This design was run with a modified .lib file in place of the original IHP SG13G2 PDK's. Gate delays, capacitances and power were changed (see the excerpt below), so these are not the results of the original IHP SG13G2. The PDK's .lef, .gds and wire RC files are unchanged.

File: src/rtl/core_pkg.sv
// Shared definitions for the core writeback path.
//   - Functional-unit indices (FU_ALU .. FU_JUMP) and their count NUM_FU.
//   - Datapath widths DATA_W (result) and RD_W (destination register index).
//   - wb_req_t: one writeback request {valid, rd, data}.
//   - next_ptr(): modulo increment used by the round-robin pointer.
package core_pkg;

    localparam int FU_ALU  = 0;
    localparam int FU_MEM  = 1;
    localparam int FU_MUL  = 2;
    localparam int FU_DIV  = 3;
    localparam int FU_JUMP = 4;
    localparam int NUM_FU  = 5;

    localparam int DATA_W = 32;
    localparam int RD_W   = 5;

    typedef struct packed {
        logic              valid;
        logic [RD_W-1:0]   rd;
        logic [DATA_W-1:0] data;
    } wb_req_t;

    // Index following idx, wrapping back to 0 after n-1.
    function automatic int next_ptr(input int idx, input int n);
        return (idx + 1) % n;
    endfunction

endpackage

File: src/rtl/wb_rr_picker.sv
// Rotating-start priority picker.
// Scans req starting at index ptr, then ptr+1, ... with wrap-around, and
// grants the first requester found. With ptr tied to 0 this degenerates to
// plain lowest-index-wins priority.
// Ports:
//   req        in   NUM_FU  requesting slots
//   ptr        in   IDX_W   index where the scan starts
//   grant      out  NUM_FU  one-hot grant (all zero when nothing requests)
//   grant_idx  out  IDX_W   encoded index of the grant (0 when none)
module wb_rr_picker
    import core_pkg::*;
#(
    parameter int NUM_FU = core_pkg::NUM_FU,
    parameter int IDX_W  = (NUM_FU > 1) ? $clog2(NUM_FU) : 1
) (
    input  logic [NUM_FU-1:0] req,
    input  logic [IDX_W-1:0]  ptr,
    output logic [NUM_FU-1:0] grant,
    output logic [IDX_W-1:0]  grant_idx
);

    logic found;
    int   j;

    always_comb begin
        grant     = '0;
        grant_idx = '0;
        found     = 1'b0;
        j         = 0;
        for (int k = 0; k < NUM_FU; k++) begin
            j = (int'(ptr) + k) % NUM_FU;
            if (!found && req[j]) begin
                found     = 1'b1;
                grant[j]  = 1'b1;
                grant_idx = IDX_W'(j);
            end
        end
    end

endmodule

File: src/rtl/fu_wb_arbiter.sv
// Writeback arbiter downstream of the functional units.
// Every FU finish pulse is captured into that FU's holding slot; one slot per
// cycle is presented on the writeback port and released at the end of the
// cycle in which it was presented.
// Build option: define WB_ROUND_ROBIN_EN for a rotating-priority search
// (start index moves to granted+1 after every grant); otherwise the lowest
// index always wins.
// Ports:
//   clk, rst   clock and synchronous active-high reset
//   fu_finish  per-FU one-cycle result-valid pulse
//   fu_res     packed results, FU i at [i*DATA_W +: DATA_W]
//   fu_rd      packed destination indices, FU i at [i*RD_W +: RD_W]
//   fu_hold    slot occupied and not granted this cycle; FU must not finish
//   wb_valid   a writeback is presented this cycle
//   wb_fu      index of the granted FU (0 when idle)
//   wb_rd      destination register (0 when idle)
//   wb_data    result data (0 when idle)
//   overflow   sticky: an FU finished while its slot was held
module fu_wb_arbiter
    import core_pkg::*;
#(
    parameter int NUM_FU = core_pkg::NUM_FU,
    parameter int DATA_W = core_pkg::DATA_W,
    parameter int RD_W   = core_pkg::RD_W,
    localparam int IDX_W = (NUM_FU > 1) ? $clog2(NUM_FU) : 1
) (
    input  logic                     clk,
    input  logic                     rst,
    input  logic [NUM_FU-1:0]        fu_finish,
    input  logic [NUM_FU*DATA_W-1:0] fu_res,
    input  logic [NUM_FU*RD_W-1:0]   fu_rd,
    output logic [NUM_FU-1:0]        fu_hold,
    output logic                     wb_valid,
    output logic [IDX_W-1:0]         wb_fu,
    output logic [RD_W-1:0]          wb_rd,
    output logic [DATA_W-1:0]        wb_data,
    output logic                     overflow
);

    logic [NUM_FU-1:0] slot_valid;
    logic [RD_W-1:0]   slot_rd   [NUM_FU];
    logic [DATA_W-1:0] slot_data [NUM_FU];

    logic [NUM_FU-1:0] grant;
    logic [IDX_W-1:0]  grant_idx;
    logic [IDX_W-1:0]  rr_ptr;
    logic [NUM_FU-1:0] accept;

    wb_rr_picker #(
        .NUM_FU (NUM_FU),
        .IDX_W  (IDX_W)
    ) u_picker (
        .req       (slot_valid),
        .ptr       (rr_ptr),
        .grant     (grant),
        .grant_idx (grant_idx)
    );

`ifdef WB_ROUND_ROBIN_EN
    // Start the next search just past the slot granted this cycle.
    always_ff @(posedge clk) begin
        if (rst) begin
            rr_ptr <= '0;
        end else if (wb_valid) begin
            rr_ptr <= IDX_W'(next_ptr(int'(grant_idx), NUM_FU));
        end
    end
`else
    assign rr_ptr = '0;
`endif

    assign fu_hold  = slot_valid & ~grant;
    // A slot being granted this cycle is free to take a new result at the
    // same edge; a held slot rejects it.
    assign accept   = fu_finish & ~fu_hold;

    assign wb_valid = |slot_valid;
    assign wb_fu    = wb_valid ? grant_idx : '0;
    assign wb_rd    = wb_valid ? slot_rd[grant_idx]   : '0;
    assign wb_data  = wb_valid ? slot_data[grant_idx] : '0;

    always_ff @(posedge clk) begin
        for (int i = 0; i < NUM_FU; i++) begin
            if (rst) begin
                slot_valid[i] <= 1'b0;
            end else if (accept[i]) begin
                slot_valid[i] <= 1'b1;
            end else if (grant[i]) begin
                slot_valid[i] <= 1'b0;
            end
        end
    end

    // Slot payload carries no reset: it is only ever observed through
    // slot_valid, which the reset clears.
    always_ff @(posedge clk) begin
        for (int i = 0; i < NUM_FU; i++) begin
            if (accept[i]) begin
                slot_rd[i]   <= fu_rd[i*RD_W +: RD_W];
                slot_data[i] <= fu_res[i*DATA_W +: DATA_W];
            end
        end
    end

    always_ff @(posedge clk) begin
        if (rst) begin
            overflow <= 1'b0;
        end else if (|(fu_finish & fu_hold)) begin
            overflow <= 1'b1;
        end
    end

endmodule
File: config.mk
export PLATFORM = ihp-sg13g2
export DESIGN_NAME = fu_wb_arbiter
export DESIGN_NICKNAME = d
export VERILOG_FILES = /design/src/rtl/core_pkg.sv /design/src/rtl/wb_rr_picker.sv /design/src/rtl/fu_wb_arbiter.sv
export SDC_FILE = /design/constraint.sdc
export NUM_CORES = 1
export LEC_CHECK = 0
export ABC_AREA = 1
export BUFFER_PORTS_ARGS = -buffer_cell sg13g2_buf_2
export CORE_MARGIN = 25
export CORE_UTILIZATION = 50
export CTS_CLUSTER_DIAMETER = 30
export DETAILED_ROUTE_END_ITERATION = 10
export LIB_FILES = /design/modified/sg13g2_stdcell_typ_1p20V_25C.lib
export PLACE_DENSITY = 0.78
export SLEW_MARGIN = 15
export SYNTH_ARGS = -nofsm -noshare
export SYNTH_HDL_FRONTEND = slang
export SYNTH_SLANG_ARGS = --single-unit
File: constraint.sdc
create_clock -name clk -period 0.8 [get_ports clk]
set_input_delay 0.12 -clock clk [delete_from_list [all_inputs] [get_ports clk]]
set_output_delay 0.12 -clock clk [all_outputs]
set_load 0.005 [all_outputs]
File: ihp-sg13g2_excerpts/config.mk
# Some lines of ihp-sg13g2/config.mk
# A value set with ?= is a default, which the design's own settings replace.
export DONT_USE_CELLS += \
sg13g2_lgcp_1 \
sg13g2_sighold \
sg13g2_slgcp_1 \
sg13g2_dfrbp_2
export IO_PLACER_V ?= Metal2
export IO_PLACER_H ?= Metal3
export CORE_MARGIN ?= 17.5
export PLACE_DENSITY ?= 0.65
export MIN_ROUTING_LAYER    ?= Metal2
export MAX_ROUTING_LAYER    ?= Metal5
File: ihp-sg13g2_excerpts/tech.lef
# Some lines of ihp-sg13g2/lef/sg13g2_tech.lef
LAYER Metal2
  TYPE ROUTING ;
  DIRECTION VERTICAL ;
  PITCH 0.48 ;
  WIDTH 0.20 ;
END Metal2
LAYER Metal3
  TYPE ROUTING ;
  DIRECTION HORIZONTAL ;
  PITCH 0.42 ;
  WIDTH 0.20 ;
END Metal3
LAYER Metal4
  TYPE ROUTING ;
  DIRECTION VERTICAL ;
  PITCH 0.48 ;
  WIDTH 0.20 ;
END Metal4
LAYER Metal5
  TYPE ROUTING ;
  DIRECTION HORIZONTAL ;
  PITCH 0.42 ;
  WIDTH 0.20 ;
END Metal5
# Some lines of ihp-sg13g2/lef/sg13g2_stdcell.lef
SITE CoreSite
  CLASS CORE ;
  SIZE 0.48 BY 3.78 ;
END CoreSite
File: ihp-sg13g2_excerpts/setRC.tcl
# Some lines of ihp-sg13g2/setRC.tcl
# kohm/um and pF/um, for estimates until the routed wires are extracted.
set_layer_rc -layer Metal2 -resistance 2.53519E-03 -capacitance 1.69121E-04
set_layer_rc -layer Metal3 -resistance 1.54329E-03 -capacitance 1.82832E-04
set_layer_rc -layer Metal4 -resistance 6.31424E-04 -capacitance 1.66454E-04
set_layer_rc -layer Metal5 -resistance 6.84051E-04 -capacitance 8.57431E-05
set_wire_rc -signal -resistance 2.07259E-03 -capacitance 1.73072E-04
set_wire_rc -clock -resistance 2.48603E-03 -capacitance 1.44812E-04
File: ihp-sg13g2_excerpts/modified/cells.lib
/* modified .lib (not the original values) */
/* An excerpt, not the whole library; the values are the modified ones that the flow read. It holds,
   for a selection of cell families, the type with the most total area after synthesis (run 1). Some
   cells of the worst setup path after synthesis (run 1) are included. Some of that path's arcs have
   their delay table, with only the index points near the path's slews and loads. Further tables are
   examples, with their first few index points only. Everything else is left out. */
/* /design/modified/sg13g2_stdcell_typ_1p20V_25C.lib (modified) */
library (sg13g2_stdcell_typ_1p20V_25C) {
  delay_model : table_lookup;
  capacitive_load_unit (1,pf);
  leakage_power_unit : "1pW";
  time_unit : "1ns";
  voltage_unit : "1V";
  input_threshold_pct_fall : 50;
  input_threshold_pct_rise : 50;
  nom_voltage : 1.2;
  output_threshold_pct_fall : 50;
  output_threshold_pct_rise : 50;
  slew_lower_threshold_pct_fall : 20;
  slew_lower_threshold_pct_rise : 20;
  slew_upper_threshold_pct_fall : 80;
  slew_upper_threshold_pct_rise : 80;
  power_lut_template (POWER_7x7ds1) {
    variable_1 : input_transition_time;
    variable_2 : total_output_net_capacitance;
  }
  lu_table_template (TIMING_DELAY_7x7ds1) {
    variable_1 : input_net_transition;
    variable_2 : total_output_net_capacitance;
  }
  power_lut_template (passive_POWER_7x1ds1) {
    variable_1 : input_transition_time;
  }
  cell (sg13g2_a21oi_1) {
    area : 9.072;
    cell_leakage_power : 236.967;
    pin (Y) {
      direction : "output";
      function : "!((A1*A2)+B1)";
      timing () {
        related_pin : "A1";
        timing_sense : negative_unate;
        timing_type : combinational;
        cell_rise (TIMING_DELAY_7x7ds1) {
          index_1 ("0.0186, 0.0966");
          index_2 ("0.001, 0.0234");
          values ( \
            "0.0384664, 0.146536", \
            "0.0595712, 0.173153" \
          );
        }
      }
    }
    pin (A1) {
      direction : "input";
      capacitance : 0.00337559;
      rise_capacitance : 0.00334423;
      fall_capacitance : 0.00340695;
    }
    pin (A2) {
      direction : "input";
      capacitance : 0.00341543;
      rise_capacitance : 0.00346732;
      fall_capacitance : 0.00336354;
    }
    pin (B1) {
      direction : "input";
      capacitance : 0.00322368;
      rise_capacitance : 0.00330266;
      fall_capacitance : 0.00314472;
    }
  }
  cell (sg13g2_buf_16) {
    area : 45.36;
    pin (X) {
      direction : "output";
      function : "A";
      timing () {
        related_pin : "A";
        timing_sense : positive_unate;
        timing_type : combinational;
        cell_fall (TIMING_DELAY_7x7ds1) {
          index_1 ("0.0186, 0.0966");
          index_2 ("0.001, 0.3744, 0.624");
          values ( \
            "0.0410299, 0.084214, 0.107453", \
            "0.065102, 0.109127, 0.132309" \
          );
        }
      }
    }
    pin (A) {
      direction : "input";
      capacitance : 0.0177319;
      rise_capacitance : 0.0180292;
      fall_capacitance : 0.0174346;
    }
  }
  cell (sg13g2_buf_8) {
    area : 23.5872;
    cell_leakage_power : 1641.68;
    pin (X) {
      direction : "output";
      function : "A";
    }
    pin (A) {
      direction : "input";
      capacitance : 0.00890841;
      rise_capacitance : 0.0090572;
      fall_capacitance : 0.00875963;
    }
  }
  cell (sg13g2_dfrbpq_1) {
    area : 48.9888;
    cell_leakage_power : 1286.5;
    pin (Q) {
      direction : "output";
      function : "IQ";
      timing () {
        related_pin : "CLK";
        timing_sense : non_unate;
        timing_type : rising_edge;
        cell_fall (TIMING_DELAY_7x7ds1) {
          index_1 ("0.0186, 0.0966");
          index_2 ("0.001, 0.0234");
          values ( \
            "0.120342, 0.163112", \
            "0.149677, 0.192545" \
          );
        }
      }
    }
    pin (CLK) {
      direction : "input";
      capacitance : 0.00335131;
      rise_capacitance : 0.00359291;
      fall_capacitance : 0.00306944;
      internal_power () {
        rise_power (passive_POWER_7x1ds1) {
          index_1 ("0.0186, 0.0966");
          values ( \
            "0.0173435, 0.016737" \
          );
        }
      }
    }
    pin (D) {
      direction : "input";
      capacitance : 0.00171774;
      rise_capacitance : 0.00170553;
      fall_capacitance : 0.00172996;
    }
    pin (RESET_B) {
      direction : "input";
      capacitance : 0.00615486;
      rise_capacitance : 0.00616687;
      fall_capacitance : 0.00614484;
    }
    ff (IQ,IQN) {
      clear : "RESET_B'";
      clocked_on : "CLK";
      next_state : "D";
    }
  }
  cell (sg13g2_inv_1) {
    area : 5.4432;
    cell_leakage_power : 105.845;
    pin (Y) {
      direction : "output";
      function : "!(A)";
      timing () {
        related_pin : "A";
        timing_sense : negative_unate;
        timing_type : combinational;
        cell_rise (TIMING_DELAY_7x7ds1) {
          index_1 ("0.0186, 0.0966");
          index_2 ("0.001, 0.0234");
          values ( \
            "0.0156292, 0.0645216", \
            "0.0302734, 0.096808" \
          );
        }
      }
    }
    pin (A) {
      direction : "input";
      capacitance : 0.00338359;
      rise_capacitance : 0.00344466;
      fall_capacitance : 0.00332254;
    }
  }
  cell (sg13g2_mux2_1) {
    area : 18.144;
    cell_leakage_power : 335.021;
    pin (X) {
      direction : "output";
      function : "(!S*A0)+(S*A1)";
      timing () {
        related_pin : "A0";
        timing_sense : positive_unate;
        timing_type : combinational;
        cell_rise (TIMING_DELAY_7x7ds1) {
          index_1 ("0.0186, 0.0966");
          index_2 ("0.001, 0.0234, 0.039");
          values ( \
            "0.0466575, 0.0883638, 0.114579", \
            "0.0676308, 0.109534, 0.135806" \
          );
        }
      }
      internal_power () {
        related_pin : "S";
        rise_power (POWER_7x7ds1) {
          index_1 ("0.0186, 0.0966, 0.174");
          index_2 ("0.001, 0.0234, 0.039");
          values ( \
            "0.0166105, 0.017307, 0.0173573", \
            "0.0164433, 0.0171045, 0.0172114", \
            "0.0163862, 0.0169179, 0.0170306" \
          );
        }
      }
    }
    pin (A0) {
      direction : "input";
      capacitance : 0.00305861;
      rise_capacitance : 0.00310531;
      fall_capacitance : 0.00301189;
    }
    pin (A1) {
      direction : "input";
      capacitance : 0.00317307;
      rise_capacitance : 0.00321959;
      fall_capacitance : 0.00312655;
    }
    pin (S) {
      direction : "input";
      capacitance : 0.00555534;
      rise_capacitance : 0.00560625;
      fall_capacitance : 0.00550443;
    }
  }
  cell (sg13g2_nand2_1) {
    area : 7.2576;
    cell_leakage_power : 197.427;
    pin (Y) {
      direction : "output";
      function : "!(A*B)";
      timing () {
        related_pin : "A";
        timing_sense : negative_unate;
        timing_type : combinational;
        cell_rise (TIMING_DELAY_7x7ds1) {
          index_1 ("0.0186, 0.0966, 0.174");
          index_2 ("0.001, 0.0234, 0.039");
          values ( \
            "0.0220365, 0.0842545, 0.126193", \
            "0.0423944, 0.125628, 0.169062", \
            "0.0525539, 0.158409, 0.207031" \
          );
        }
      }
    }
    pin (A) {
      direction : "input";
      capacitance : 0.00303023;
      rise_capacitance : 0.00307402;
      fall_capacitance : 0.00298643;
    }
    pin (B) {
      direction : "input";
      capacitance : 0.00312703;
      rise_capacitance : 0.00325083;
      fall_capacitance : 0.00300321;
    }
  }
  cell (sg13g2_nor2_1) {
    area : 7.2576;
    cell_leakage_power : 188.236;
    pin (Y) {
      direction : "output";
      function : "!(A+B)";
      internal_power () {
        related_pin : "B";
        rise_power (POWER_7x7ds1) {
          index_1 ("0.0186, 0.0966, 0.174");
          index_2 ("0.001, 0.0234");
          values ( \
            "0.00315613, 0.00374646", \
            "0.00303827, 0.00338857", \
            "0.00325599, 0.00335732" \
          );
        }
      }
    }
    pin (A) {
      direction : "input";
      capacitance : 0.00325353;
      rise_capacitance : 0.00322303;
      fall_capacitance : 0.00328402;
    }
    pin (B) {
      direction : "input";
      capacitance : 0.00312339;
      rise_capacitance : 0.00320226;
      fall_capacitance : 0.00304451;
    }
  }
  cell (sg13g2_nor2b_2) {
    area : 12.7008;
    pin (Y) {
      direction : "output";
      function : "!(A+!B_N)";
      timing () {
        related_pin : "A";
        timing_sense : negative_unate;
        timing_type : combinational;
        cell_rise (TIMING_DELAY_7x7ds1) {
          index_1 ("0.0186, 0.0966");
          index_2 ("0.001, 0.0468, 0.078");
          values ( \
            "0.019662, 0.106828, 0.164539", \
            "0.0328354, 0.129436, 0.187236" \
          );
        }
      }
    }
    pin (A) {
      direction : "input";
      capacitance : 0.00606867;
      rise_capacitance : 0.00623594;
      fall_capacitance : 0.0059014;
    }
    pin (B_N) {
      direction : "input";
      capacitance : 0.0028681;
      rise_capacitance : 0.00291577;
      fall_capacitance : 0.00282043;
    }
  }
  cell (sg13g2_tiehi) {
    area : 7.2576;
    cell_leakage_power : 120.777;
    pin (L_HI) {
      direction : "output";
      function : "1";
    }
  }
}
(results with the modified .lib)
; ---- After elaboration in Yosys (flattened, before gate mapping)
; Memories as Yosys holds them, arrays and structs flattened.
; Cells that the tools add are included.
[word_totals]
out_inout_bits = 47
mem_count = 2
register_bits = 6
ramBits = 185
word_cells = 64
inputBits = 192
[mem_list]
columns = memory, depth, width, read_ports, rd_ports_with_merged_regs, wr, line_no
row1 = slot_data, 5, 32, 1, 0, 5, fu_wb_arbiter.sv:42  ; logic [DATA_W-1:0] slot_data [NUM_FU];
row2 = slot_rd, 5, 5, 1, 0, 5, fu_wb_arbiter.sv:41  ; logic [RD_W-1:0] slot_rd [NUM_FU];
[classes]
n_mux = 36
bitwise_logic = 5
reduce_logical = 15
[op_table]
columns = op, count
row1 = 32-bit two-way mux, 1
row2 = 1-bit two-way mux, 26
row3 = 5-bit AND, 3
row4 = 5-bit two-way mux, 2
row5 = 5-bit NOT, 2
row6 = 2-bit nonzero test, 5
row7 = 5-bit OR reduction, 2
row8 = 3-bit two-way mux, 3
row9 = 2-bit two-way mux, 3
row10 = 1-bit logical AND, 4
row11 = 1-bit zero test, 4
row12 = 4-bit two-way mux, 1

; ---- Depth between registers and ports, before layout
; Gate-level depths: netlist (run 1).
[depth]
depth_word = 19
ltp_mapped = 13
mapped_depth_nobuf = 10

; ---- Cells and area by module
; From an unflattened synthesis (run 1), not the netlist that was laid out.
[hier_totals]
hier_cells = 1068
area_unflattened_um2 = 20633.4
[modules_own_cells]
columns = module, area_each_um2, instances, cells_per_inst, seq_area_each_um2
row1 = fu_wb_arbiter, 19200.0, 1, 897, 9356.9
row2 = wb_rr_picker, 1433.4, 1, 171, 0.0

; ---- Worst setup path before layout (run 1)
; OpenSTA, ideal clock, no wires.
[synth_timing]
path_type = register to output
startpoint = reg slot_valid[3]
endpoint = out wb_data[0]
path_stages_with_launch = 13
slack_ns = 0.058
arrival_time_ns = 0.622
cell_sequence = dfrbpq_1 nor2_2 nor2b_2 buf_8 inv_8 nor2_2 buf_8 inv_8 buf_16 nor2b_2 inv_1 nor2b_1 inv_1
[synth_between]
elab_chain_cells = 7
[synth_lines]
columns = element, line_no
row1 = from (decl), fu_wb_arbiter.sv:40  ; logic [NUM_FU-1:0] slot_valid;
row2 = "from (signal, indexed assignment)", fu_wb_arbiter.sv:85  ; slot_valid[i] <= 1'b0;
row3 = "from (signal, indexed assignment)", fu_wb_arbiter.sv:87  ; slot_valid[i] <= 1'b1;
row4 = "from (signal, indexed assignment)", fu_wb_arbiter.sv:89  ; slot_valid[i] <= 1'b0;
row5 = 1-bit logical AND, wb_rr_picker.sv:32  ; if (!found && req[j]) begin
row6 = 1-bit two-way mux, wb_rr_picker.sv:32
row7 = 1-bit zero test, wb_rr_picker.sv:32
row8 = 1-bit logical AND, wb_rr_picker.sv:32
row9 = 3-bit two-way mux, wb_rr_picker.sv:32
row10 = memory read 5 x 32 bit, --
row11 = 32-bit two-way mux *, fu_wb_arbiter.sv:80  ; assign wb_data = wb_valid ? slot_data[grant_idx] : '0;
row12 = to (decl), fu_wb_arbiter.sv:36  ; output logic [DATA_W-1:0] wb_data,
; Every way passes the cells marked *; elsewhere a longest branch is shown, timed or not.

; ---- Final worst setup path (run 1)
[layout_timing]
startpoint = reg slot_valid[1]
endpoint = out wb_data[16]
[layout_between]
elab_chain_cells = 13
[layout_lines]
columns = element, line_no
row1 = 1-bit logical AND, wb_rr_picker.sv:32
row2 = 1-bit two-way mux, wb_rr_picker.sv:32
row3 = 1-bit zero test, wb_rr_picker.sv:32
row4 = 1-bit logical AND, wb_rr_picker.sv:32
row5 = 1-bit two-way mux, wb_rr_picker.sv:32
row6 = 1-bit zero test, wb_rr_picker.sv:32
row7 = 1-bit logical AND, wb_rr_picker.sv:32
row8 = 1-bit two-way mux, wb_rr_picker.sv:32
row9 = 1-bit zero test, wb_rr_picker.sv:32
row10 = 1-bit logical AND, wb_rr_picker.sv:32
row11 = 3-bit two-way mux, wb_rr_picker.sv:32
row12 = memory read 5 x 32 bit, --
row13 = 32-bit two-way mux *, fu_wb_arbiter.sv:80
; Marked as above.

; ---- Use of the excerpt's cells after synthesis (run 1)
[synth_cell_usage]
columns = cell, count, area_um2
row1 = dfrbpq_1, 191, 9356.9
row2 = mux2_1, 185, 3356.6
row3 = nor2_1, 148, 1074.1
row4 = inv_1, 112, 609.6
row5 = a21oi_1, 28, 254.0
row6 = buf_8, 10, 235.9
row7 = nor2b_2, 18, 228.6
row8 = buf_16, 5, 226.8
row9 = nand2_1, 18, 130.6
row10 = tiehi, 1, 7.3
row11 = types not in the excerpt (11), 270, 2574.6
row12 = all cells, 986, 18055.1

; ---- Slew, load and delay along the worst setup path after synthesis (run 1)
; OpenSTA, ideal clock, no wires.
[synth_path_start]
path_type = register to output
launch_clk_at_ns = 0.0000
[synth_path_arcs]
columns = cell, arc, edges, in_slew_ns, fanout, load_cap_pF, cell_delay_ns, out_arrival_ns
row1 = dfrbpq_1, CLK->Q, rise->fall, 0.0000, 3, 0.0122, 0.1346, 0.1346
row2 = nor2_2, B->Y, fall->rise, 0.0363, 6, 0.0220, 0.0656, 0.2002
row3 = nor2b_2, B_N->Y, rise->rise, 0.0696, 1, 0.0091, 0.0815, 0.2817
row4 = buf_8, A->X, rise->rise, 0.0370, 8, 0.0531, 0.0554, 0.3371
row5 = inv_8, A->Y, rise->fall, 0.0262, 7, 0.0246, 0.0189, 0.3560
row6 = nor2_2, B->Y, fall->rise, 0.0130, 1, 0.0091, 0.0344, 0.3904
row7 = buf_8, A->X, rise->rise, 0.0370, 8, 0.0554, 0.0560, 0.4464
row8 = inv_8, A->Y, rise->fall, 0.0269, 4, 0.0410, 0.0231, 0.4695
row9 = buf_16, A->X, fall->fall, 0.0176, 10, 0.0590, 0.0474, 0.5169
row10 = nor2b_2, A->Y, fall->rise, 0.0175, 1, 0.0034, 0.0241, 0.5410
row11 = inv_1, A->Y, rise->fall, 0.0216, 1, 0.0024, 0.0182, 0.5592
row12 = nor2b_1, B_N->Y, fall->fall, 0.0114, 1, 0.0033, 0.0393, 0.5986
row13 = inv_1, A->Y, fall->rise, 0.0157, 1, 0.0050, 0.0237, 0.6223
[synth_capture]
arrival_time_ns = 0.6223
t_required_ns = 0.6800
slack_ns = 0.0577

(results with the modified .lib)
==> flow_summary.json, run 1 <==
{
  "drv_cap": 0,
  "antenna_cells": 0,
  "fp.dieH_um": 240.0,
  "setup_tns_ns": -12.59,
  "start_util": 0.5154,
  "critPathCaptureType": "output pin",
  "wl_metal2_mm": 26.98,
  "wl_mm": 48.83,
  "drtIter0Drc": 552,
  "cellLeakagePower_nw": 1688,
  "hold_end": "slot_data[4][28]",
  "wl_per_cell_um": 29.12,
  "skew_ns": 0.004455,
  "drtAntennaViolNets": 0,
  "hpwl_mm": 36.51,
  "critical_path_class": "flip-flop to output pin",
  "synth_top_area_share": 0.5182,
  "status": "finished with violations",
  "io_buffers": 237,
  "fin_crit_sh": 1.381,
  "vdd_drop_max_v": 0.02319,
  "yosysWarnings": 7,
  "drive_above_1_share": 0.3125,
  "slew_violations": 0,
  "synth_commonest_cells": "dfrbpq_1 (191), mux2_1 (185), nor2_1 (148)",
  "cts.sinks": 191,
  "globalRoute.totalOverflow": 0,
  "die_w_um": 240.0,
  "synth_seq_area_share": 0.5182,
  "syn_area_per_cell_um2": 18.31,
  "cts_made_buffers": 49,
  "slew_headroom": 0.9458,
  "area_delta_synth_final_pct": 50.84,
  "p_per_area_mw_per_mm2": 1495,
  "ios": 239,
  "dp_slack_ns": -0.1141,
  "cts-root-buf": "buf_8",
  "drc": 0,
  "dr.pass1.iters": 4,
  "syn_area_mm2": 0.01806,
  "violations": "fanout limit, setup timing",
  "routed-wl-metal3_mm": 19.65,
  "antenna_found_initial": 0,
  "grt_pass1_vias": 9025,
  "setup_viol": 82,
  "ys_types": 21,
  "fin_ws_ns": -0.3047,
  "tritoncts": "built",
  "whs_ns": 0.01640,
  "synthTopCellsByArea": "dfrbpq_1 (52%), mux2_1 (19%), nor2_1 (5.9%), nor2b_1 (5.2%), nor3_1 (4.4%)",
  "layout.nets": 1870,
  "r2r_slack_ns": -0.06,
  "die_area_mm2": 0.05761,
  "tap_cells": 0,
  "timing.rr.start": "slot_valid[1]",
  "h-tree-depth": 5,
  "dominantRegCellSynth": "dfrbpq_1",
  "fillers": 1300,
  "syn_inst": 986,
  "hold-path-cell-count": 2,
  "worstHoldStart": "fu_res[156]",
  "place_congestion": 0.5867,
  "rsz0062_at_grt": "true",
  "fmax_ghz": 0.9052,
  "hold_path.class": "input pin to flip-flop",
  "avgViaCountPerCell": 5.237,
  "vias": 8783,
  "yosysTopAreaCell": "dfrbpq_1",
  "cp.required_ns": 0.68,
  "regToRegEndpoint": "slot_data[3][6]",
  "min_period_ns": 1.105,
  "track_usage": 0.1061,
  "final_cells": 1677,
  "wl_metal4_mm": 2.207,
  "grt_pass1_wl_mm": 68.53,
  "cp.arrival_ns": 0.98,
  "clock_path_buffers": 3,
  "worstMarginPinSlew_ns": 0.1360,
  "yosys.cell_count.top_type": "dfrbpq_1",
  "critPathLaunchType": "flip-flop",
  "num_rows": 49,
  "place_inst": 1488,
  "core_mm2": 0.03503,
  "r2r.worst_path.cells": 10,
  "clk_pin_slew_ns": 0.02,
  "ys_ff_latch": 191,
  "path_max_fanout": 7,
  "finalHoldViolations": 0,
  "grt_max_degree": 17,
  "insertion_delay_ns": 0.23,
  "drv_fanout": 1,
  "power_mw": 40.70
}
==> kinds of logic after synthesis <==
family / after synthesis / share of synthesized area
flops: 191 / 0.5182
mux: 185 / 0.1859
other cells: 2 / 0.0008039
simple gates: 399 / 0.1898
buf+inv: 181 / 0.09115
compound gates: 28 / 0.01407
==> sequential cells by signal (all words and copies together), names as in the netlist <==
| signal | cells |
|---|---|
| slot_data | 160 |
| slot_rd | 25 |
| slot_valid | 5 |
| overflow | 1 |
==> stage by stage <==
stage | utilization | cell area (um^2)
2_1_floorplan | - | 19430
3_5_place_dp | 0.6414 | 22470
4_1_cts | 0.7521 | 26350
3_3_place_gp | 0.6414 | 22470
6_report | 0.7775 | 27230
5_1_grt | 0.7775 | 27230
==> routing by layer <==
metal / vias up / GRT usage / share of wire
Metal1: 4529 / - / -
Metal2: 3992 / 0.2773 / 0.55
Metal3: 262 / 0.1558 / 0.40
Metal4: 0 / 0.004874 / 0.045
Metal5: - / 0 / 0
==> how the worst max path moves through the flow <==
stage | startpoint | to | slack (ns)
global placement | slot_valid[1] | wb_rd[0] | -0.1
global route | slot_valid[1] | wb_data[19] | -0.40
detailed placement | slot_valid[1] | wb_rd[0] | -0.11
CTS | slot_valid[0] | wb_data[10] | -0.31
floorplan | slot_valid[3] | wb_data[0] | 0.06
finish | slot_valid[1] | wb_data[16] | -0.30
==> repair_timing <==
item	in CTS	in global routing
setup buffers	12	8
setup endpoints to repair	117	144
cloned	0	0
pin swaps	14	5
endpoints found under the hold margin	94	29
hold buffers	92	29
gates resized for setup	108	62
==> report_power, final <==
group | internal, mW | switching [mW]
logic | 4.44 | 2.12
registers | 22.3 | 0.494
clock network | 8.12 | 3.24
==> critical path: stages (launching register included) <==
cell and delay (ns):
dfrbpq_2 0.15, nor2_2 0.06, inv_2 0.04, nor2b_2 0.06
buf_8 0.06, inv_8 0.01, nor2_2 0.04, buf_4 0.08
buf_4 0.07, nor2_1 0.03, nor2b_2 0.05, nor2_2 0.04
buf_2 0.06
==> cell usage in the layout (no fill, tap or decap), types with 18 or more instances in the layout <==
cell type        n
nor3_2          25
mux2_1         185
buf_1           47
nor3_1          63
buf_8           96
nand2_1         18
buf_16          25
dfrbpq_1       188
nor2_2          32
inv_1          100
nor2b_1         80
nor2_1         122
dlygate4sd3_1  121
buf_2          265
nor2b_2         41
a21oi_1         24
tiehi          191
==> final cells by class <==
class,count,area (um^2),area share
Timing Repair Buffer,514,6746,0.2477
Sequential cell,191,9362,0.3438
Multi-Input combinational cell,612,7474,0.2744
Inverter,118,749.3,0.02752
Clock buffer,49,1504,0.05523
Clock inverter,1,5.443,0.0001999
Tie cell,192,1393,0.05117
(Power assumes the default switching activity.)
==> run 2, diff against run 1 <==
- CAP_MARGIN: unset -> 5
- CELL_PAD_IN_SITES_DETAIL_PLACEMENT: unset -> 0
- CELL_PAD_IN_SITES_GLOBAL_PLACEMENT: unset -> 1
- CORE_UTILIZATION: 50 -> 42
- PLACE_DENSITY: 0.78 -> unset
- PLACE_DENSITY_LB_ADDON: unset -> 0.1
- SYNTH_HIERARCHICAL: unset -> 1
(results with the modified .lib)
==> flow_summary.json, run 2 <==
{
  "wl_metal4_um": 574,
  "h-tree-depth": 5,
  "clock_path_buffers": 3,
  "core_mm2": 0.04841,
  "io_buffers": 238,
  "hold_path.class": "input pin to flip-flop",
  "syn_area_per_cell_um2": 19.32,
  "drtIter0Drc": 403,
  "ios": 239,
  "critPathTopFamily": "simple AND/OR/NAND/NOR gates",
  "syn_area_mm2": 0.02063,
  "insertion_delay_ns": 0.23,
  "antenna_cells": 0,
  "crit_start": "slot_valid[0]",
  "reg_top3": "slot_data (160), slot_rd (25), slot_valid (5)",
  "drv_fanout": 1,
  "timing.rr.start": "slot_valid[0]",
  "cellLeakagePower_nw": 3017,
  "fin_crit_sh": 1.763,
  "wl_metal2_mm": 27.26,
  "fillers": 2433,
  "yosysWarnings": 10,
  "cp_common_cell": "nor2_2",
  "critPathLaunchType": "flip-flop",
  "antenna_found_initial": 0,
  "power_mw": 49.28,
  "drtAntennaViolNets": 0,
  "layout_commonest_cell": "buf_2",
  "endpoint": "wb_rd[0]",
  "syn_inst": 1068,
  "max_stage_delay_ns": 0.14,
  "num_rows": 58,
  "worst-path-buf-inv": 8,
  "path_max_fanout": 6,
  "regToRegEndpoint": "slot_data[3][6]",
  "fmax_ghz": 0.7089,
  "avgViaCountPerCell": 4.902,
  "status": "finished with violations",
  "cp.arrival_ns": 1.29,
  "violations": "fanout limit, setup timing",
  "routed-wl-metal3_mm": 22.45,
  "mostFrequentLayoutCells": "buf_2 (267), tiehi (191), dfrbpq_1 (188)",
  "wl_mm": 50.28,
  "vias": 9015,
  "cts.sinks": 191,
  "drive_above_1_share": 0.4383,
  "area_delta_synth_final_pct": 48.72,
  "fin_util": 0.6339,
  "fin_ws_ns": -0.6107,
  "top_register": "slot_data",
  "slowest_stage": "dfrbpq_2",
  "globalRoute.totalOverflow": 0,
  "r2r_slack_ns": -0.39,
  "vdd_drop_max_v": 0.01889,
  "yosys.cell_count.top_type": "dfrbpq_1",
  "die_area_mm2": 0.07379,
  "p_per_area_mw_per_mm2": 1606,
  "synth_seq_area_share": 0.4535,
  "place_congestion": 0.5422,
  "track_usage": 0.08659,
  "skew_ns": 0.003455,
  "worstMarginPinSlew_ns": 0.1168,
  "dominantRegCellSynth": "dfrbpq_1",
  "fp.dieH_um": 271.6,
  "wl_per_cell_um": 27.34,
  "slew_violations": 0,
  "critical_path_depth": 21,
  "setup_viol": 237,
  "worstHoldStart": "fu_res[96]",
  "drv_cap": 0,
  "synth_top_area_share": 0.4535,
  "cp.required_ns": 0.68,
  "hpwl_mm": 38.87,
  "finalHoldViolations": 0,
  "grt_max_degree": 17,
  "largest_register_ffs": 160,
  "clk_pin_slew_ns": 0.02,
  "synthTopCellsByArea": "dfrbpq_1 (45%), mux2_1 (16%), nor2b_2 (5.9%), nor2_1 (5.7%), nor2_2 (5.5%)",
  "cts-root-buf": "buf_8",
  "start_util": 0.4262,
  "worstPathCellList": "nor2_2, nor3_2, nor2_2, nor2_2, nor2_2, inv_4, nor2_2, nand2_2, buf_2, buf_8, nor3_2, nor3_2, inv_4, nor3_2, buf_2, buf_16, buf_8, nand2_2, nor2b_2, nor2b_2, buf_2",
  "r2r.worst_path.cells": 21,
  "drc": 0,
  "tap_cells": 0,
  "min_period_ns": 1.411,
  "ys_types": 27,
  "grt_pass1_vias": 9982,
  "synth_commonest_cells": "dfrbpq_1 (191), mux2_1 (185), nor2_1 (162)",
  "cts_made_buffers": 49,
  "ys_ff_latch": 191,
  "grt_pass1_wl_mm": 71.70,
  "layout.nets": 2030,
  "die_w_um": 271.6,
  "tritoncts": "built",
  "critPathCaptureType": "output pin",
  "rsz0062_at_grt": "true",
  "dr.pass1.iters": 4,
  "critical_path_class": "flip-flop to output pin",
  "yosysTopAreaCell": "dfrbpq_1",
  "slew_headroom": 0.9534
}
-- run 2: cell types whose count changed after synthesis, sizes merged --
cell,delta
inv,-65
nor4,-17
nor3,+35
nor2b,+1
xnor2,+2
nand4,+1
xor2,+2
nand2,+32
nand2b,+1
buf,-1
nor2,+112
a21oi,-21
-- run 2: cell type report --
| type | instances | area [um^2] | area share |
|---|---|---|---|
| Tie cell | 206 | 1495 | 0.04872 |
| Timing Repair Buffer | 577 | 8234 | 0.2683 |
| Sequential cell | 191 | 9362 | 0.3051 |
| Clock buffer | 51 | 1519 | 0.04949 |
| Multi-Input combinational cell | 760 | 9698 | 0.3160 |
| Inverter | 53 | 373.8 | 0.01218 |
| Clock inverter | 1 | 5.443 | 0.0001774 |
-- run 2: through the flow --
step                setup TNS (ns)  hold WS, ns  std cells  setup WS (ns)  cell area, um^2
finish                      -80.17      0.01793       1839        -0.6107            30690
global route               -102.74    0.0006311       1839        -0.7200            30690
CTS                         -77.04   0.00002111       1760        -0.6407            28530
detailed placement          -77.87       0.2199       1595        -0.4884            24690
global placement            -77.42       0.2191       1595        -0.5012            24690
floorplan                   -38.96       0.2041       1272        -0.3478            22410
-- run 2: cell families after synthesis --
| kind of cell | Yosys count | share of synthesized area |
|---|---|---|
| AND/OR/NAND/NOR | 564 | 0.2840 |
| flip-flops | 191 | 0.4535 |
| multiplexers | 185 | 0.1627 |
| buffers and inverters | 115 | 0.09321 |
| AO/OA/AOI/OAI | 7 | 0.003078 |
| XOR/XNOR | 4 | 0.002814 |
| other | 2 | 0.0007035 |
-- run 2: how the worst min path moves through the flow --
stage | endpoint | slack, ns | cells past startpoint
5_1_grt | slot_data[0][11] | 0.0006 | 2
3_3_place_gp | slot_rd[2][4] | 0.22 | 1
3_5_place_dp | slot_data[4][31] | 0.22 | 1
4_1_cts | slot_data[4][15] | 0.00002 | 2
6_report | slot_data[3][0] | 0.02 | 2
2_1_floorplan | slot_data[0][0] | 0.20 | 1
-- run 2: layer usage --
metal | vias to the layer above | GRT usage | share of wire
Metal2 | 3977 | 0.2065 | 0.54
Metal3 | 71 | 0.1457 | 0.45
Metal1 | 4967 | - | -
Metal5 | - | 0 | 0
Metal4 | 0 | 0 | 0.011
-- run 2: report_power, final --
group / internal (mW) / switching (mW)
Clock: 8.16 / 3.33
Combinational: 8.85 / 4.86
Sequential: 23.4 / 0.708
Total: 40.4 / 8.90
-- run 2: timing repair --
item                                   4_1_cts  5_1_grt
hold buffers                               106       51
setup endpoints to repair                  237      237
setup buffers                               18       33
endpoints found under the hold margin      106       51
resized for setup                           75      115
pin swaps                                   11       27
gates cloned                                 0        0
==> run 3, diff against run 2 <==
- SKIP_LAST_GASP: unset -> 1
(results with the modified .lib)
==> flow_summary.json, run 3 (synthesis gave the netlist of run 2 again) <==
{
  "status": "finished with violations",
  "violations": "fanout limit, setup timing",
  "tap_cells": 0,
  "wl_mm": 49.94,
  "fp.dieH_um": 271.6,
  "fin_crit_sh": 1.759,
  "drc": 0,
  "slowest_stage": "dfrbpq_1",
  "wl_metal2_mm": 27.18,
  "critical_path_class": "flip-flop to output pin",
  "cp.arrival_ns": 1.29,
  "p_per_area_mw_per_mm2": 1622,
  "vdd_drop_max_v": 0.01986,
  "drv_cap": 0,
  "worst-path-buf-inv": 8,
  "vias": 8986,
  "clock_path_buffers": 3,
  "fmax_ghz": 0.7107,
  "critPathLaunchType": "flip-flop",
  "avgViaCountPerCell": 4.900,
  "mostFrequentLayoutCells": "buf_2 (267), tiehi (191), dfrbpq_1 (188)",
  "drive_above_1_share": 0.4269,
  "largest_register_ffs": 160,
  "ios": 239,
  "top_register": "slot_data",
  "layout.nets": 2025,
  "cp.required_ns": 0.68,
  "slew_headroom": 0.9535,
  "core_mm2": 0.04841,
  "skew_ns": 0.003606,
  "finalHoldViolations": 0,
  "worstPathCellList": "inv_2, nor3_2, nor2_1, nor2b_1, nor2b_2, nor2_2, nor2b_1, inv_2, nor3_2, nand2b_2, inv_4, buf_2, buf_8, buf_4, buf_4, nor2b_2, nor2b_2, nor2b_2, buf_2",
  "start_util": 0.4262,
  "whs_ns": 0.01845,
  "insertion_delay_ns": 0.23,
  "h-tree-depth": 5,
  "slew_violations": 0,
  "place_area_mm2": 0.02469,
  "hold_path.class": "input pin to flip-flop",
  "wl_per_cell_um": 27.23,
  "drtAntennaViolNets": 0,
  "cts-root-buf": "buf_8",
  "wl_metal4_um": 364,
  "num_rows": 58,
  "clk_pin_slew_ns": 0.02,
  "fin_area_mm2": 0.03022,
  "setup_viol": 237,
  "routed-wl-metal3_mm": 22.40,
  "topRoutingLayerUsed": "Metal4",
  "die_area_mm2": 0.07379,
  "area_delta_synth_final_pct": 46.46,
  "grt_pass1_wl_mm": 71.61,
  "r2r_slack_ns": -0.34,
  "antenna_cells": 0,
  "grt_max_degree": 17,
  "layout_commonest_cell": "buf_2",
  "grt_pass1_vias": 9991,
  "place_congestion": 0.5422,
  "globalRoute.totalOverflow": 0,
  "dr.pass1.iters": 4,
  "cp_common_cell": "nor2b_2",
  "track_usage": 0.08650,
  "cts_made_buffers": 49,
  "max_stage_delay_ns": 0.14,
  "min_period_ns": 1.407,
  "path_max_fanout": 8,
  "antenna_found_initial": 0,
  "cellLeakagePower_nw": 3049,
  "fin_ws_ns": -0.6070,
  "cts.sinks": 191,
  "reg_top3": "slot_data (160), slot_rd (25), slot_valid (5)",
  "die_w_um": 271.6,
  "rsz0062_at_grt": "true",
  "critPathTopFamily": "simple AND/OR/NAND/NOR gates",
  "io_buffers": 238,
  "drtIter0Drc": 391,
  "critPathCaptureType": "output pin",
  "hpwl_mm": 38.87,
  "tritoncts": "built",
  "drv_fanout": 1,
  "worstMarginPinSlew_ns": 0.1166
}
## run 3: changes by cell type in the layout (fill, tap and decap cells not counted), moves of 3 or more
cell and delta:
buf_16 -8, buf_8 -7, buf_1 +5, buf_4 +4
inv_1 +4, inv_2 -4, a21oi_1 +3, a21oi_2 -3
## run 3: path summary, 6_finish.rpt
| kind | end | depth (start not counted) | start |
|---|---|---|---|
| min reg2reg | slot_data[2][2] | 1 | slot_data[2][2] |
| max reg2reg | slot_rd[1][3] | 19 | slot_valid[0] |
| max | wb_rd[3] | 19 | slot_valid[3] |
| min | slot_data[3][0] | 2 | fu_res[96] |
## run 3: routing by layer
metal   vias to the layer above  track usage
Metal1                     4957            -
Metal4                        0    0.0002350
Metal2                     3960       0.2054
Metal5                        -            0
Metal3                       69       0.1461
## run 3: per-stage QoR
step                      std cells  setup slack [ns]  utilization  total power, mW  TNS (ns)
after floorplan                1272           -0.3478            -            32.89    -38.96
after global placement         1595           -0.5012       0.5100            35.48    -77.42
after detailed placement       1595           -0.4884       0.5100            35.55    -77.87
after CTS                      1760           -0.6413       0.5870            48.09    -81.31
after global routing           1834           -0.7208       0.6243            50.55   -103.20
final                          1834           -0.6070       0.6243            49.01    -79.24
## run 3: layout make-up
type,instances,area (um^2)
fillers,2450,18190
clock inverters,1,5.443
inverters,53,366.5
clock buffers,51,1519
flip-flops and latches,191,9362
tie cells,206,1495
repair buffers,572,7816
multi-input cells,760,9656
## run 3: repair_timing
| action | in CTS | in global routing |
|---|---|---|
| endpoints found under the setup margin | 237 | 237 |
| endpoints found under the hold margin | 106 | 54 |
| setup buffers | 18 | 26 |
| gates resized for setup | 51 | 90 |
| pin swaps | 9 | 20 |
| hold buffers | 106 | 52 |
## run 3: power by group
group          switching [mW]  internal, mW  total [mW]
clock                    3.34          8.16        11.5
sequential              0.712          23.4        24.1
combinational            4.82          8.60        13.4
